**config.mk**
```make
export PLATFORM = asap7
export DESIGN_NAME = exu_issue_ctrl
export DESIGN_NICKNAME = d
export VERILOG_FILES = /design/src/rtl/exu_pkg.sv /design/src/rtl/exu_watchdog.sv /design/src/rtl/exu_issue_ctrl.sv
export SDC_FILE = /design/constraint.sdc
export NUM_CORES = 1
export LEC_CHECK = 0
export BUFFER_PORTS_ARGS = -buffer_cell BUFx2_ASAP7_75t_R
export CORE_MARGIN = 1
export CORE_UTILIZATION = 45
export CORNER = TC
export CTS_BUF_LIST = BUFx2_ASAP7_75t_R
export DETAILED_ROUTE_END_ITERATION = 8
export GPL_TIMING_DRIVEN = 0
export HOLD_SLACK_MARGIN = 5.0
export PLACE_DENSITY = 0.69
export SKIP_LAST_GASP = 1
export SYNTH_ARGS = -nofsm -noshare
export SYNTH_HDL_FRONTEND = slang
export SYNTH_SLANG_ARGS = --single-unit
```
**constraint.sdc**
```tcl
# times in ps, capacitances in fF
create_clock -name clk -period 375 [get_ports clk]
set_clock_uncertainty 5 [all_clocks]
set_input_delay 93.75 -clock clk [delete_from_list [all_inputs] [get_ports clk]]
set_output_delay 93.75 -clock clk [all_outputs]
set_load 1 [all_outputs]
```
**src/rtl/exu_pkg.sv**
```systemverilog
// Shared types and opcode decode for the execute issue sequencer.
// EXU_DIV_EN enables the divider path; ALUOP_WIDTH defaults to 5 when not set.
`ifndef ALUOP_WIDTH
`define ALUOP_WIDTH 5
`endif

package exu_pkg;

  typedef enum logic [2:0] {
    IDLE     = 3'd0,
    WAIT_FU  = 3'd1,
    WAIT_MUL = 3'd2,
`ifdef EXU_DIV_EN
    WAIT_DIV = 3'd3,
`endif
    RESP     = 3'd4
  } exu_state_e;

  typedef enum logic [1:0] {
    SEL_ALU = 2'd0,
    SEL_MUL = 2'd1,
    SEL_QUO = 2'd2,
    SEL_REM = 2'd3
  } exu_sel_e;

  typedef enum logic [1:0] {
    CLS_FU  = 2'd0,
    CLS_MUL = 2'd1,
    CLS_DIV = 2'd2
  } exu_cls_e;

  localparam logic [31:0] OP_MUL  = 32'd15;
  localparam logic [31:0] OP_DIV  = 32'd16;
  localparam logic [31:0] OP_DIVU = 32'd17;
  localparam logic [31:0] OP_REM  = 32'd18;
  localparam logic [31:0] OP_REMU = 32'd19;

  function automatic exu_cls_e op_class(input logic [31:0] aluop);
    case (aluop)
      OP_MUL:                          return CLS_MUL;
      OP_DIV, OP_DIVU, OP_REM, OP_REMU: return CLS_DIV;
      default:                         return CLS_FU;
    endcase
  endfunction

endpackage

```
**src/rtl/exu_watchdog.sv**
```systemverilog
// Wait-cycle counter; expired_o flags when the count reaches TIMEOUT_CYCLES.
module exu_watchdog #(
  parameter int TIMEOUT_CYCLES = 128
) (
  input  logic clk,
  input  logic rst,
  input  logic clr_i,
  input  logic inc_i,
  output logic expired_o
);

  logic [9:0] cnt_q, cnt_d;

  always_comb begin
    cnt_d = cnt_q;
    if (clr_i)      cnt_d = '0;
    else if (inc_i) cnt_d = cnt_q + 10'd1;
  end

  always_ff @(posedge clk or posedge rst) begin
    if (rst) cnt_q <= '0;
    else     cnt_q <= cnt_d;
  end

  assign expired_o = (cnt_q == 10'(TIMEOUT_CYCLES));

endmodule

```
**src/rtl/exu_issue_ctrl.sv**
```systemverilog
// Issue sequencer: start one functional unit, wait for done/timeout/flush, hold result for writeback.
// Build option EXU_DIV_EN: when undefined, div/rem opcodes complete immediately as illegal.
`ifndef ALUOP_WIDTH
`define ALUOP_WIDTH 5
`endif

module exu_issue_ctrl
  import exu_pkg::*;
#(
  parameter int ALUOP_WIDTH    = `ALUOP_WIDTH,
  parameter int TIMEOUT_CYCLES = 128
) (
  input  logic                   clk,
  input  logic                   rst,
  input  logic                   in_valid,
  output logic                   in_ready,
  input  logic [ALUOP_WIDTH-1:0] in_aluop,
  input  logic                   flush,
  output logic                   fu_valid,
  input  logic                   fu_done,
  output logic                   mul_start,
  input  logic                   mul_done,
  output logic                   div_start,
  output logic                   div_signed,
  input  logic                   div_done,
  output logic                   fu_kill,
  output logic                   out_valid,
  input  logic                   out_ready,
  output logic [1:0]             out_sel,
  output logic                   out_timeout,
  output logic                   out_illegal,
  output logic                   busy
);

  exu_state_e state_q, state_d;
  exu_sel_e   sel_q, sel_d;
  logic       fu_valid_q, fu_valid_d, mul_start_q, mul_start_d;
  logic       kill_q, kill_d, ovld_q, ovld_d, busy_q, busy_d;
  logic       tmo_q, tmo_d, ill_q, ill_d;
  logic       wd_clr, wd_inc, wd_expired, unit_done;
  logic       div_start_q, div_start_d, div_signed_q, div_signed_d;

  logic [31:0] op_w;
  exu_cls_e    cls;
  logic        is_rem;

  assign op_w   = 32'(in_aluop);
  assign cls    = op_class(op_w);
  assign is_rem = (op_w == OP_REM) || (op_w == OP_REMU);

`ifdef EXU_DIV_EN
  logic is_signed;
  assign is_signed = (op_w == OP_DIV) || (op_w == OP_REM);
`else
  logic unused_div_done;
  assign unused_div_done = div_done;
`endif

  assign in_ready = (state_q == IDLE) && !flush && !rst;

  exu_watchdog #(.TIMEOUT_CYCLES(TIMEOUT_CYCLES)) u_wd (
    .clk       (clk),
    .rst       (rst),
    .clr_i     (wd_clr),
    .inc_i     (wd_inc),
    .expired_o (wd_expired)
  );

  always_comb begin
    state_d      = state_q;
    sel_d        = sel_q;
    tmo_d        = tmo_q;
    ill_d        = ill_q;
    fu_valid_d   = 1'b0;
    mul_start_d  = 1'b0;
    div_start_d  = 1'b0;
    div_signed_d = 1'b0;
    kill_d       = 1'b0;
    wd_clr       = 1'b0;
    wd_inc       = 1'b0;
    unit_done    = 1'b0;
    case (state_q)
      IDLE: begin
        if (in_valid && in_ready) begin
          wd_clr = 1'b1;
          tmo_d  = 1'b0;
          ill_d  = 1'b0;
          case (cls)
            CLS_MUL: begin
              state_d     = WAIT_MUL;
              mul_start_d = 1'b1;
              sel_d       = SEL_MUL;
            end
            CLS_DIV: begin
              if (is_rem) sel_d = SEL_REM;
              else        sel_d = SEL_QUO;
`ifdef EXU_DIV_EN
              state_d      = WAIT_DIV;
              div_start_d  = 1'b1;
              div_signed_d = is_signed;
`else
              state_d = RESP;
              ill_d   = 1'b1;
`endif
            end
            default: begin
              state_d    = WAIT_FU;
              fu_valid_d = 1'b1;
              sel_d      = SEL_ALU;
            end
          endcase
        end
      end
`ifdef EXU_DIV_EN
      WAIT_FU, WAIT_MUL, WAIT_DIV: begin
`else
      WAIT_FU, WAIT_MUL: begin
`endif
        wd_inc = 1'b1;
        // start pulse is high only in the first WAIT cycle, so it masks done there
        if (state_q == WAIT_FU)       unit_done = fu_done && !fu_valid_q;
        else if (state_q == WAIT_MUL) unit_done = mul_done && !mul_start_q;
`ifdef EXU_DIV_EN
        else                          unit_done = div_done && !div_start_q;
`endif
        if (flush) begin
          state_d = IDLE;
          kill_d  = 1'b1;
        end else if (unit_done) begin
          state_d = RESP;
          tmo_d   = 1'b0;
        end else if (wd_expired) begin
          state_d = RESP;
          tmo_d   = 1'b1;
          kill_d  = 1'b1;
        end
      end
      RESP: if (flush || out_ready) state_d = IDLE;
      default: state_d = IDLE;
    endcase
    ovld_d = (state_d == RESP);
    busy_d = (state_d != IDLE);
  end

  always_ff @(posedge clk or posedge rst) begin
    if (rst) begin
      state_q      <= IDLE;
      sel_q        <= SEL_ALU;
      tmo_q        <= 1'b0;
      ill_q        <= 1'b0;
      fu_valid_q   <= 1'b0;
      mul_start_q  <= 1'b0;
      div_start_q  <= 1'b0;
      div_signed_q <= 1'b0;
      kill_q       <= 1'b0;
      ovld_q       <= 1'b0;
      busy_q       <= 1'b0;
    end else begin
      state_q      <= state_d;
      sel_q        <= sel_d;
      tmo_q        <= tmo_d;
      ill_q        <= ill_d;
      fu_valid_q   <= fu_valid_d;
      mul_start_q  <= mul_start_d;
      div_start_q  <= div_start_d;
      div_signed_q <= div_signed_d;
      kill_q       <= kill_d;
      ovld_q       <= ovld_d;
      busy_q       <= busy_d;
    end
  end

  assign fu_valid    = fu_valid_q;
  assign mul_start   = mul_start_q;
  assign div_start   = div_start_q;
  assign div_signed  = div_signed_q;
  assign fu_kill     = kill_q;
  assign out_valid   = ovld_q;
  assign out_sel     = sel_q;
  assign out_timeout = tmo_q;
  assign out_illegal = ill_q;
  assign busy        = busy_q;

endmodule

```
# ---- After elaboration in Yosys (flattened, before gate mapping)
# Cells that the tools add are included.
dict set report classes {
  addsub 1
  eq_ne 15
  n_mux 34
  reduce_logical 20
}
# cell count
set op_table {}
lappend op_table {{$mux W1} 22}
lappend op_table {{$eq A5 B5 Y1 const B} 4}
lappend op_table {{$mux W10} 2}
lappend op_table {{$mux W3} 5}
lappend op_table {{$add A10 B1 Y10 const B} 1}
lappend op_table {{$eq A10 B8 Y1 const B} 1}
lappend op_table {{$pmux W3 S3} 1}
lappend op_table {{$pmux W2 S2} 2}
lappend op_table {{$eq A3 B3 Y1 const B} 2}
lappend op_table {{$pmux W3 S2} 1}
lappend op_table {{$eq A5 B4 Y1 const B} 1}
lappend op_table {{$logic_and A1 B1 Y1} 5}
lappend op_table {{$logic_not A1 Y1} 4}
lappend op_table {{$reduce_and A4 Y1} 1}
lappend op_table {{$reduce_bool A2 Y1} 2}
lappend op_table {{$reduce_or A2 Y1} 2}
lappend op_table {{$reduce_or A4 Y1} 1}
lappend op_table {{$eq A3 B1 Y1 const B} 1}
lappend op_table {{$eq A3 B2 Y1 const B} 1}
lappend op_table {{$logic_not A3 Y1} 1}
lappend op_table {{$ne A3 B2 Y1 const B} 1}
lappend op_table {{$reduce_bool A3 Y1} 1}
lappend op_table {{$eq A2 B1 Y1 const B} 1}
lappend op_table {{$eq A2 B2 Y1 const B} 1}
lappend op_table {{other kinds (5)} 6}
dict set report totals {
  regBits 22
  inputBits 13
  out_inout_bits 12
  wordCells 80
}

# ---- Logic depth before layout (Yosys ltp)
# Gate-level depths: netlist (run 1).
dict set report logic_depth {
  depth_word 9
  mapped_depth 7
  mapped_depth_nobuf 5
}

# ---- Modules after synthesis
# Synthesis (run 1) repeated with hierarchy kept, for this count alone.
dict set report unflattened {
  cells_unflattened 126
  area_unflattened_um2 17.933
}
# module n_inst cells_per_inst area_each_um2 seq_area_each_um2
set by_module_without_submodules {}
lappend by_module_without_submodules {exu_watchdog 1 62 9.229 3.791}
lappend by_module_without_submodules {exu_issue_ctrl 1 64 8.704 3.791}

# ---- Least setup slack after synthesis (run 1)
# OpenSTA, ideal clock, no wires.
dict set report synth_path {
  kind {input to register}
  start {input port rst}
  end {register sel_q[0], in the netlist out_sel[0]}
  setup_time_ps 8.5
  t_arrival_ps 280.4
  t_required_ps 361.5
  path_slack_ps 81.1
  stages 5
  path_buffers 0
  cell_sequence {INVx2 AND5x2 NAND2x1 OR3x1 OA211x2}
}
dict set report synth_via {
  elab_chain_cells 4
}
# item line
set synth_lines {}
lappend synth_lines {{start: declaration} exu_issue_ctrl.sv:14} ;# input logic rst,
lappend synth_lines {{$logic_not A1 Y1 (no line)} --}
lappend synth_lines {{$logic_and A1 B1 Y1} exu_issue_ctrl.sv:59} ;# assign in_ready = (state_q == IDLE) && !flush && !rst;
lappend synth_lines {{named net in_ready} exu_issue_ctrl.sv:16} ;# output logic in_ready,
lappend synth_lines {{$logic_and A1 B1 Y1} exu_issue_ctrl.sv:84} ;# if (in_valid && in_ready) begin
lappend synth_lines {{$reduce_and A2 Y1 (no line)} --}
lappend synth_lines {{end signal: assignment} exu_issue_ctrl.sv:160} ;# sel_q <= sel_d;
lappend synth_lines {{end: declaration} exu_issue_ctrl.sv:36} ;# exu_sel_e sel_q, sel_d;
# The timed path passes the listed nets, and every way through them passes these cells.
# A chain may end at the register's enable or synchronous reset.

# ---- Worst setup path after layout (run 1)
dict set report layout_path {
  start {input port rst}
  end {output port in_ready}
}
dict set report layout_via {
  elab_chain_cells 2
}
# item line
set layout_lines {}
lappend layout_lines {{$logic_not A1 Y1 (no line)} --}
lappend layout_lines {{$logic_and A1 B1 Y1} exu_issue_ctrl.sv:59}
lappend layout_lines {{end: declaration} exu_issue_ctrl.sv:16}
# Every way passes these cells.

==> summary.md, run 1 <==
| Metric | Value |
|---|---|
| CTS H-tree lvls | `1` |
| Final hold vios | `0` |
| CP Launch Type | `input port` |
| Peak VDD IR | `1459 uV` |
| Ys async rst share | `100.0%` |
| Tcrit/Tclk final | `89.64%` |
| Total Power | `0.1016 mW` |
| Clk root buf | `BUFx2` |
| Status | `finished clean` |
| Maximum fanout along the worst path | `21` |
| DR iter-0 viols | `24` |
| Top Family by Delay on Critical Path | `buffers and inverters` |
| Max-slew headroom | `71.19%` |
| PnR worst setup slack | `38.84 ps` |
| Crit path depth | `4` |
| Vias | `1086` |
| Hold_buf cts | `0` |
| Total GRT Usage | `5.349%` |
| DRT Pass-1 Iters | `3` |
| Delay of the slowest critical-path stage | `58 ps` |
| CP endpoint kind | `primary output` |
| MaxCap Viol Count | `0` |
| Distinct cell type count of the synthesized netlist | `27` |
| Critical Path, Cell by Cell | `BUFx2 -> INVx2 -> AND5x2 -> BUFx2` |
| Final hold slack | `55.86 ps` |
| Largest net degree at the start of global routing | `22` |
| GPL Wtd Cong | `0.5175` |
| Critical path's slowest cell | `AND5x2` |
| Setup slack at placement | `38.96 ps` |
| Fmax | `2.975 GHz` |
| Worst slew pin tran | `92.19 ps` |
| Util after Layout | `59.22%` |
| Critical path required time | `276 ps` |
| Critical path class | `in2out` |
| Cell row count | `21` |
| CP arrival | `237 ps` |
| Syn. warnings | `1` |
| Top layer in use | `M5` |
| Seq/Total Area, Yosys | `47.10%` |
| Area leader, netlist | `DFFASRHQNx1` |
| NumNets Final | `168` |
| DIE HEIGHT | `7.980 um` |
| RSZ-0062 raised after global routing | `no` |
| Cell count after synthesis | `109` |
| Wirelength per Cell | `1.349 um` |
| Most frequently used flop master after synthesis | `DFFASRHQNx1` |
| M3 WL | `124 um` |
| Initial Utilization | `47.79%` |
| WL M4 | `22 um` |
| Cells after DPL | `192` |
| DRC | `0` |
| Fill count | `189` |
| Die area | `63.68 um2` |
| Final non-filler cell total | `195` |
| Worst skew pair latency | `46 ps` |
| Top Ports | `25` |
| Vias in the first global route | `1075` |
| Synthesis-stage register bit count | `20` |
| Proportion of layout cells with a drive suffix above 1 | `32.68%` |
| R2r worst-path depth | `6` |
| Pins over their slew limit | `0` |
| Synth cell count leaders | `20 x DFFASRHQNx1, 15 x INVx1, 10 x OR3x1` |
| Top cells by area, synth | `DFFASRHQNx1 47%, XOR2x2 6.0%, OR3x1 5.4%, AND3x1 4.3%, INVx1 4.1%` |
| Clock sinks | `20` |
| Final setup vio count | `0` |
| Detailed placer's ending HPWL | `208.6 um` |
| Die width | `7.980 um` |
| M2 Wirelength | `104 um` |
| Worst path bufs/invs | `3` |
| GRT Residual Overflow | `0` |
| Syn avg cell area | `0.1477 um2` |
| CTS buffer count | `3` |
| First-pass GRT wire length | `454 um` |
| Pwr/cell area | `5095 nW/um2` |
| Core box area | `33.68 um2` |
| Worst hold-check path type | `in2async` |
| Buffers added on ports | `21` |
| Most common cell in the netlist | `DFFASRHQNx1` |
| Area delta synth->final | `23.92%` |
| Clock transition at the registers of the reported paths | `33 ps` |
| Routed WL | `263 um` |
| CTS max path bufs | `2` |
| Setup TNS | `0 ps` |
| Leak pwr | `14.41 nW` |
| Final min period | `336.2 ps` |
| Post-synthesis cell area | `16.10 um2` |
| Placed Area | `19.73 um2` |
| Post-CTS setup buffer count | `0` |
| CTS tree | `done` |
| Top-area cell type share of the netlist area | `47.10%` |
| Post-CTS Resized | `0` |
| Most used cell along the critical path | `BUFx2` |
| Final design area excluding fillers | `19.95 um2` |
| Inserted Diodes | `0` |
| Via/cell ratio | `5.569` |
| Antenna Nets Post-Route | `0` |
==> worst reg2reg max path: cells and delay by family (launching register included) <==
kind	cells	stage delay, ps
simple gates	4	144
flops	1	80
xor+xnor	1	36
buf+inv	1	26
==> sequential cells by signal, indices dropped and copies added (netlist names) <==
| signal | flops |
|---|---|
| busy | 1 |
| out_timeout | 1 |
| state_q | 2 |
| fu_kill | 1 |
| out_valid | 1 |
| u_wd.cnt_q | 10 |
| mul_start | 1 |
| out_sel | 2 |
| fu_valid | 1 |
==> worst paths after layout <==
path / from / endpoint / slack, ps
worst max register to register: u_wd.cnt_q[1] / u_wd.cnt_q[9] / 74
worst max-delay path: rst / in_ready / 39
worst min register to register: out_timeout / out_timeout / 66
worst min-delay path: rst / u_wd.cnt_q[5] / 56
min in group clk: in_valid / mul_start / 59
max in group asynchronous: rst / busy / 283
==> placed cells by master (no fill, tap or decap), drive strengths merged, types with 3 or more instances in the layout <==
cell type  instances
NAND2              4
DFFASRHQN         20
OAI21              5
XOR2               6
INV               17
BUF               32
TIEHI             20
AND3               8
OR3               10
AND5               5
AO21               4
AND4               3
AND2               6
==> metal layers <==
layer | track usage (%) | up-vias
M1 | - | 430
M2 | 11.32 | 592
M3 | 10.67 | 50
M4 | 2.408 | 14
M5 | 1.859 | 0
M6 | 0 | 0
M7 | 0 | -
==> kinds of logic (layout without fill, tap and decap cells) <==
group	count (synthesis)	count (layout)	synth area share (%)
and+or+nand+nor	41	41	26.00
xor gates and xnor gates	7	7	7.065
DFF	20	20	47.10
buffers and inverters	25	49	9.511
AOI/OAI and AO/OA	14	14	9.783
other	2	22	0.5435
==> layout make-up <==
type / count / area, um2 / area share (%)
sequential: 20 / 7.582 / 38.01
tap: 42 / 1.225 / 6.140
multi-input combinational: 62 / 6.896 / 34.58
clock buffer: 3 / 0.2187 / 1.096
timing repair buffer: 21 / 1.531 / 7.675
tie: 22 / 0.9623 / 4.825
buffer: 8 / 0.7582 / 3.801
inverter: 17 / 0.7727 / 3.874
==> report_power, final <==
| part | switching, mW | internal (mW) | leakage (nW) | total [mW] |
|---|---|---|---|---|
| clock network | 0.0184 | 0.00839 | 0.205 | 0.0268 |
| registers | 0.00434 | 0.0447 | 2.93 | 0.0490 |
| logic | 0.0121 | 0.0137 | 11.3 | 0.0258 |
| total | 0.0348 | 0.0668 | 14.4 | 0.102 |
(Power assumes the default switching activity.)
==> run 2, diff against run 1 <==
--- a/config.mk
+++ b/config.mk
@@ -13,8 +13,10 @@
 export DETAILED_ROUTE_END_ITERATION = 8
 export GPL_TIMING_DRIVEN = 0
 export HOLD_SLACK_MARGIN = 5.0
-export PLACE_DENSITY = 0.69
+export PLACE_DENSITY = 0.68
 export SKIP_LAST_GASP = 1
 export SYNTH_ARGS = -nofsm -noshare
 export SYNTH_HDL_FRONTEND = slang
+export SYNTH_HIERARCHICAL = 1
+export SYNTH_MINIMUM_KEEP_SIZE = 0
 export SYNTH_SLANG_ARGS = --single-unit
==> run 2 against run 1 <==
Net effect: critical path type is now reg2reg; die area rose by 8.5%; routed wire length is 17% higher; total power increased by 10%; highest routed layer unchanged; non-clock buffer count did not move; critical endpoint is now u_wd/cnt_q[6]; utilization shrank 3.0 points; synthesized area up 11%; synthesized cell count rose by 16%.
==> summary.md, run 2 <==
| Metric | Value |
|---|---|
| Status | `finished clean` |
| Worst skew pair latency | `46 ps (about the same)` |
| DR iter-0 viols | `34 (+42%)` |
| Worst slew pin tran | `85.76 ps (-6.425 ps)` |
| Maximum fanout along the worst path | `6 (-71%)` |
| Setup slack at placement | `35.59 ps (-3.372 ps)` |
| Vias | `1267 (+17%)` |
| Syn. warnings | `33 (+32)` |
| Most common cell after layout, fill and taps aside | `BUFx2` |
| Final min period | `304.8 ps (-31.33 ps)` |
| Vias in the first global route | `1171 (+8.9%)` |
| Most frequently used flop master after synthesis | `DFFASRHQNx1` |
| Top-area cell type share of the netlist area | `42.28% (-4.8 points)` |
| DRT Pass-1 Iters | `2 (-1)` |
| Antenna Nets Post-Route | `0 (unchanged)` |
| Distinct cell type count of the synthesized netlist | `37 (+37%)` |
| Cell row count | `23 (+9.5%)` |
| Post-synthesis xor/xnor area fraction | `1.789% (-5.3 points)` |
| Seq/Total Area, Yosys | `42.28% (-4.8 points)` |
| Critical Path, Cell by Cell | `XOR2x2 -> NAND2x1 -> INVx2 -> BUFx2 -> INVx1 -> OR5x1 -> OAI21x1` |
| Post-synthesis simple-gate area fraction | `29.11% (+3.1 points)` |
| Cell count after synthesis | `126 (+16%)` |
| Area leader, netlist | `DFFASRHQNx1` |
| Worst R2R Start | `state_q[1]` |
| Critical Path Start | `state_q[1]` |
| DIE HEIGHT | `8.312 um (+4.2%)` |
| CTS buffer count | `3 (unchanged)` |
| Tcrit/Tclk final | `81.29% (-8.4 points)` |
| Critical path required time | `399 ps (+122 ps)` |
| CP Launch Type | `register` |
| Top cells by area, synth | `DFFASRHQNx1 42%, INVx1 5.1%, NOR3x1 4.5%, OR5x1 3.3%, AO21x1 2.9%` |
| GRT Residual Overflow | `0 (unchanged)` |
| Leak pwr | `16.14 nW (+12%)` |
| Delay of the slowest critical-path stage | `82 ps (+25 ps)` |
| Main combinational cell family by area after synthesis | `simple AND/OR/NAND/NOR gates` |
| Wirelength per Cell | `1.433 um (+6.2%)` |
| Synth cell count leaders | `21 x INVx1, 20 x DFFASRHQNx1, 6 x AO21x1, 6 x NOR2x1` |
| Die width | `8.312 um (+4.2%)` |
| Critical path class | `reg2reg` |
| Initial Utilization | `46.10% (-1.7 points)` |
| Routed WL | `308 um (+17%)` |
| Largest register FFs | `10 (unchanged)` |
| Largest Register | `u_wd/cnt_q` |
| Via/cell ratio | `5.893 (+5.8%)` |
| Setup TNS | `0 ps (unchanged)` |
| Final hold vios | `0 (unchanged)` |
| Total GRT Usage | `5.645% (+0.30 points)` |
| CP arrival | `328 ps (+91 ps)` |
| Ys async rst share | `100.0% (unchanged)` |
| Critical path's slowest cell | `DFFASRHQNx1` |
| Worst hold-check path type | `in2async` |
| CTS tree | `done` |
| Most common cell in the netlist | `INVx1` |
| Buffers added on ports | `21 (unchanged)` |
| Post-CTS Resized | `0 (unchanged)` |
| Clk root buf | `BUFx2` |
| Clock sinks | `20 (unchanged)` |
| GPL Wtd Cong | `0.5057 (-2.3%)` |
| CTS H-tree lvls | `1 (unchanged)` |
| Pins over their slew limit | `0 (unchanged)` |
| Largest net degree at the start of global routing | `12 (-45%)` |
| Pwr/cell area | `5114 nW/um2 (+0.37%)` |
| Post-CTS setup buffer count | `0 (unchanged)` |
| Post-synthesis cell area | `17.93 um2 (+11%)` |
| Peak VDD IR | `1649 uV (+13%)` |
| Core box area | `38.90 um2 (+15%)` |
| Clock transition at the registers of the reported paths | `34 ps (about the same)` |
| Hold_buf cts | `0 (unchanged)` |
| Detailed placer's ending HPWL | `245.3 um (+18%)` |
| MaxCap Viol Count | `0 (unchanged)` |
| Max-slew headroom | `73.20% (+2.0 points)` |
| Adder-cell area share of the yosys netlist | `0% (unchanged)` |
| RSZ-0062 raised after global routing | `no` |
| Syn avg cell area | `0.1423 um2 (-3.6%)` |
| PnR worst setup slack | `70.17 ps (+31.33 ps)` |
| Top Ports | `25 (unchanged)` |
| Compound-Gate Fraction of Synth Area | `14.55% (+4.8 points)` |
| NumNets Final | `184 (+9.5%)` |
| DRC | `0 (unchanged)` |
| First-pass GRT wire length | `498 um (+9.7%)` |
| Area delta synth->final | `21.87%` |
| CTS max path bufs | `2 (unchanged)` |
| Proportion of layout cells with a drive suffix above 1 | `34.91% (+2.2 points)` |
| Inserted Diodes | `0 (unchanged)` |
| Commonest cells after routing, fill and taps aside | `29 x BUFx2, 21 x INVx1, 20 x DFFASRHQNx1, 20 x TIEHIx1` |
| Final setup vio count | `0 (unchanged)` |
| Die area | `69.09 um2 (+8.5%)` |
| CP endpoint kind | `register` |
| Fmax | `3.281 GHz (+10%)` |
| Util after Layout | `56.18% (-3.0 points)` |
| Synthesis-stage register bit count | `20 (unchanged)` |
[run 2: final timing paths]
check / slack [ps] / cells past startpoint / endpoint
max: 70 / 7 / u_wd/cnt_q[6]
min: 42 / 2 / out_sel[0]
max reg2reg: 70 / 7 / u_wd/cnt_q[6]
min reg2reg: 68 / 1 / u_wd/cnt_q[7]
max in group asynchronous: 282 / 2 / u_wd/cnt_q[8]
min in group clk: 57 / 2 / mul_start
[run 2: kinds of logic (layout without fill, tap and decap cells)]
| family | after synthesis | count (layout) |
|---|---|---|
| and+or+nand+nor | 47 | 47 |
| buffers and inverters | 33 | 57 |
| AOI/OAI and AO/OA | 21 | 21 |
| DFF | 20 | 20 |
| other | 3 | 22 |
| xor gates and xnor gates | 2 | 2 |
[run 2: metrics by stage]
| stage | hold WS, ps | power, mW | area [um2] | std cells |
|---|---|---|---|---|
| floorplan | 62.91 | 0.07857 | 18.76 | 145 |
| global placement | 68.36 | 0.08562 | 21.64 | 212 |
| detailed placement | 68.92 | 0.08591 | 21.64 | 212 |
| CTS | 42.93 | 0.1119 | 21.86 | 215 |
| global route | 41.74 | 0.1156 | 21.86 | 215 |
| finish | 42.45 | 0.1118 | 21.86 | 215 |
[run 2: power by group]
group / internal, mW / switching, mW / total, mW
Clock: 0.00839 / 0.0189 / 0.0273
Combinational: 0.0170 / 0.0146 / 0.0316
Sequential: 0.0452 / 0.00771 / 0.0529
[run 2: routing by layer]
| metal | vias to the layer above | global-route usage, % | wire, um |
|---|---|---|---|
| M6 | 0 | 0 | 0 |
| M4 | 14 | 1.829 | 32 |
| M2 | 683 | 12.26 | 113 |
| M7 | - | 0 | 0 |
| M5 | 0 | 2.562 | 16 |
| M3 | 76 | 11.08 | 145 |
| M1 | 494 | - | - |
[run 2: layout make-up]
cell class | instances | area (um2)
repair buffers | 21 | 1.531
well taps | 46 | 1.341
multi-input cells | 70 | 8.150
inverters | 25 | 1.181
fillers | 212 | 17.04
tie cells | 22 | 0.9623
flip-flops and latches | 20 | 7.582
clock buffers | 3 | 0.2187
plain buffers | 8 | 0.8894
[run 2: critical path: cells and delay by family, from the launching register on]
| family | cells | cell delay, ps |
|---|---|---|
| DFF | 1 | 82 |
| buffers and inverters | 3 | 78 |
| and+or+nand+nor | 2 | 65 |
| xor gates and xnor gates | 1 | 45 |
| AOI/OAI and AO/OA | 1 | 10 |
==> run 3, diff against run 2 <==
--- a/config.mk
+++ b/config.mk
@@ -13,7 +13,7 @@
 export DETAILED_ROUTE_END_ITERATION = 8
 export GPL_TIMING_DRIVEN = 0
 export HOLD_SLACK_MARGIN = 5.0
-export PLACE_DENSITY = 0.68
+export PLACE_DENSITY = 0.7
 export SKIP_LAST_GASP = 1
 export SYNTH_ARGS = -nofsm -noshare
 export SYNTH_HDL_FRONTEND = slang
==> constraint.sdc (replaced) <==
# times in ps, capacitances in fF
create_clock -name clk -period 270 [get_ports clk]
set_clock_uncertainty 5 [all_clocks]
set_input_delay 67.5 -clock clk [delete_from_list [all_inputs] [get_ports clk]]
set_output_delay 67.5 -clock clk [all_outputs]
set_load 1 [all_outputs]
==> run 3 against run 2 <==
Net effect: utilization rose by 1.9 points; critical endpoint is now u_wd/cnt_q[7]; sequential power increased by 30%; maximum frequency grew 14%; critical path type unchanged; highest routed layer unchanged; design area grew 3.4%; total power grew 48%; worst hold slack lost 26 ps.
==> summary.md, run 3 (synthesized netlist as in run 2, its figures left out) <==
| Metric | Value |
|---|---|
| DIE HEIGHT | `8.312 um (unchanged)` |
| DR iter-0 viols | `28 (-18%)` |
| Clk root buf | `BUFx2` |
| Worst hold-check path type | `in2async` |
| Sw Ratio | `35.91% (-0.92 points)` |
| Status | `finished clean` |
| Final setup vio count | `0 (unchanged)` |
| MaxCap Viol Count | `0 (unchanged)` |
| Combinational Power Share | `36.0% (+7.7 points)` |
| Top Ports | `25 (unchanged)` |
| Net Sw Power | `0.05934 mW (+44%)` |
| RSZ-0062 raised after global routing | `yes` |
| Register Area | `7.582 um2 (unchanged)` |
| Critical path required time | `295 ps (-104 ps)` |
| Routed WL | `319 um (+3.6%)` |
| Hold_buf cts | `0 (unchanged)` |
| CTS buffer count | `3 (unchanged)` |
| DRT Pass-1 Iters | `3 (+1)` |
| Pins over their slew limit | `0 (unchanged)` |
| GPL Wtd Cong | `0.5078 (+0.42%)` |
| Pwr/cell area | `7312 nW/um2 (+43%)` |
| Wirelength per Cell | `1.430 um (-0.14%)` |
| CTS tree | `done` |
| Leak pwr | `17.54 nW (+8.7%)` |
| Proportion of layout cells with a drive suffix above 1 | `38.98% (+4.1 points)` |
| Largest register FFs | `10 (unchanged)` |
| Cell row count | `23 (unchanged)` |
| Vias in the first global route | `1207 (+3.1%)` |
| Peak VDD IR | `1930 uV (+17%)` |
| Initial Utilization | `46.10% (unchanged)` |
| Largest Register | `u_wd/cnt_q` |
| Worst skew pair latency | `46 ps (about the same)` |
| Die width | `8.312 um (unchanged)` |
| Util after Layout | `58.10% (+1.9 points)` |
| Most common cell after layout, fill and taps aside | `BUFx2` |
| Die area | `69.09 um2 (unchanged)` |
| Area of the multi-input gates | `8.165 um2 (+0.18%)` |
| Antenna Nets Post-Route | `0 (unchanged)` |
| First-pass GRT wire length | `539 um (+8.2%)` |
| Vias | `1261 (-0.47%)` |
| Final hold vios | `0 (unchanged)` |
| Clock sinks | `20 (unchanged)` |
| CP Launch Type | `register` |
| Largest net degree at the start of global routing | `12 (unchanged)` |
| Commonest cells after routing, fill and taps aside | `27 x BUFx2, 20 x INVx1, 20 x DFFASRHQNx1, 20 x TIEHIx1, 8 x BUFx3` |
| DRC | `0 (unchanged)` |
| CP endpoint kind | `register` |
| Area delta synth->final | `26.02%` |
| Clock transition at the registers of the reported paths | `33 ps (about the same)` |
| Tcrit/Tclk final | `98.80% (+18 points)` |
| Worst slew pin tran | `91.51 ps (+5.746 ps)` |
| CTS max path bufs | `2 (unchanged)` |
| Buffers added on ports | `21 (unchanged)` |
| Flop pwr share | `41.7% (-5.6 points)` |
| Int Pwr | `0.1059 mW (+50%)` |
| Inserted Diodes | `0 (unchanged)` |
| Fmax | `3.749 GHz (+14%)` |
| Clock network fraction of design power | `22.3% (-2.1 points)` |
| CP arrival | `292 ps (-37 ps)` |
| Maximum fanout along the worst path | `7 (+1)` |
| Via/cell ratio | `5.655 (-4.0%)` |
| Total GRT Usage | `6.138% (+0.49 points)` |
| Detailed placer's ending HPWL | `243.8 um (-0.61%)` |
| Setup TNS | `0 ps (unchanged)` |
| Max-slew headroom | `71.40% (-1.8 points)` |
| GRT Residual Overflow | `0 (unchanged)` |
| Core box area | `38.90 um2 (unchanged)` |
| CTS H-tree lvls | `1 (unchanged)` |
| Critical path class | `reg2reg` |
| Fill count | `210 (-0.94%)` |
| NumNets Final | `192 (+4.3%)` |
| Final min period | `266.8 ps (-38.06 ps)` |
## run 3: worst paths after layout
kind,from,cells after the start,to,slack (ps)
min in group clk,in_valid,2,mul_start,31
hold reg to reg,u_wd/cnt_q[7],1,u_wd/cnt_q[7],66
max in group asynchronous,rst,2,u_wd/cnt_q[6],198
hold / removal,rst,2,out_sel[0],16
setup reg to reg,state_q[0],7,u_wd/cnt_q[7],3
setup / recovery,state_q[0],7,u_wd/cnt_q[7],3
## run 3: what timing repair did
action / CTS / global route
resized for setup: 1 / 2
setup buffers: 5 / 4
pin swaps: 2 / 5
setup endpoints to repair: 10 / 6
## run 3: routing by layer
layer  global-route usage (%)  up-vias  routed length (um)
M7                          0        -                   0
M6                          0        0                   0
M5                      2.114        0                  11
M4                      2.744       13                  29
M3                      11.56       56                 154
M2                      13.81      682                 124
M1                          -      510                   -
## run 3: power groups by stage
| stage | combinational, mW | clock (mW) | sequential [mW] |
|---|---|---|---|
| after floorplan | 0.0358 | 0 | 0.0738 |
| after global placement | 0.0444 | 0 | 0.0750 |
| after detailed placement | 0.0448 | 0 | 0.0752 |
| after CTS | 0.0526 | 0.0379 | 0.0699 |
| after global routing | 0.0625 | 0.0407 | 0.0695 |
| final | 0.0594 | 0.0369 | 0.0689 |
## run 3: cell type report
| type | count | area share, % |
|---|---|---|
| repair buffers | 30 | 10.52 |
| well taps | 46 | 5.935 |
| flip-flops and latches | 20 | 33.55 |
| multi-input cells | 70 | 36.13 |
| inverters | 25 | 5.355 |
| tie cells | 22 | 4.258 |
| clock buffers | 3 | 0.9677 |
| plain buffers | 7 | 3.290 |
## run 3: worst max-delay path, stage by stage, from the launching register on
cell	delay (ps)
DFFASRHQNx1	79
XOR2x2	44
NAND2x1	12
INVx2	11
BUFx6f	19
NOR2x2	20
OR4x1	44
AOI211x1	15
## run 3: per-stage QoR
stage	cells	hold slack [ps]	power, mW	setup WS [ps]	cell area, um2
4_1_cts	220	15.38	0.1604	0.8445	22.41
3_5_place_dp	212	67.14	0.1201	-31.19	21.74
5_1_grt	223	14.15	0.1727	-4.908	22.60
2_1_floorplan	145	47.31	0.1096	-1.842	18.87
6_report	223	15.99	0.1652	3.230	22.60
3_3_place_gp	212	67.62	0.1193	-31.27	21.74
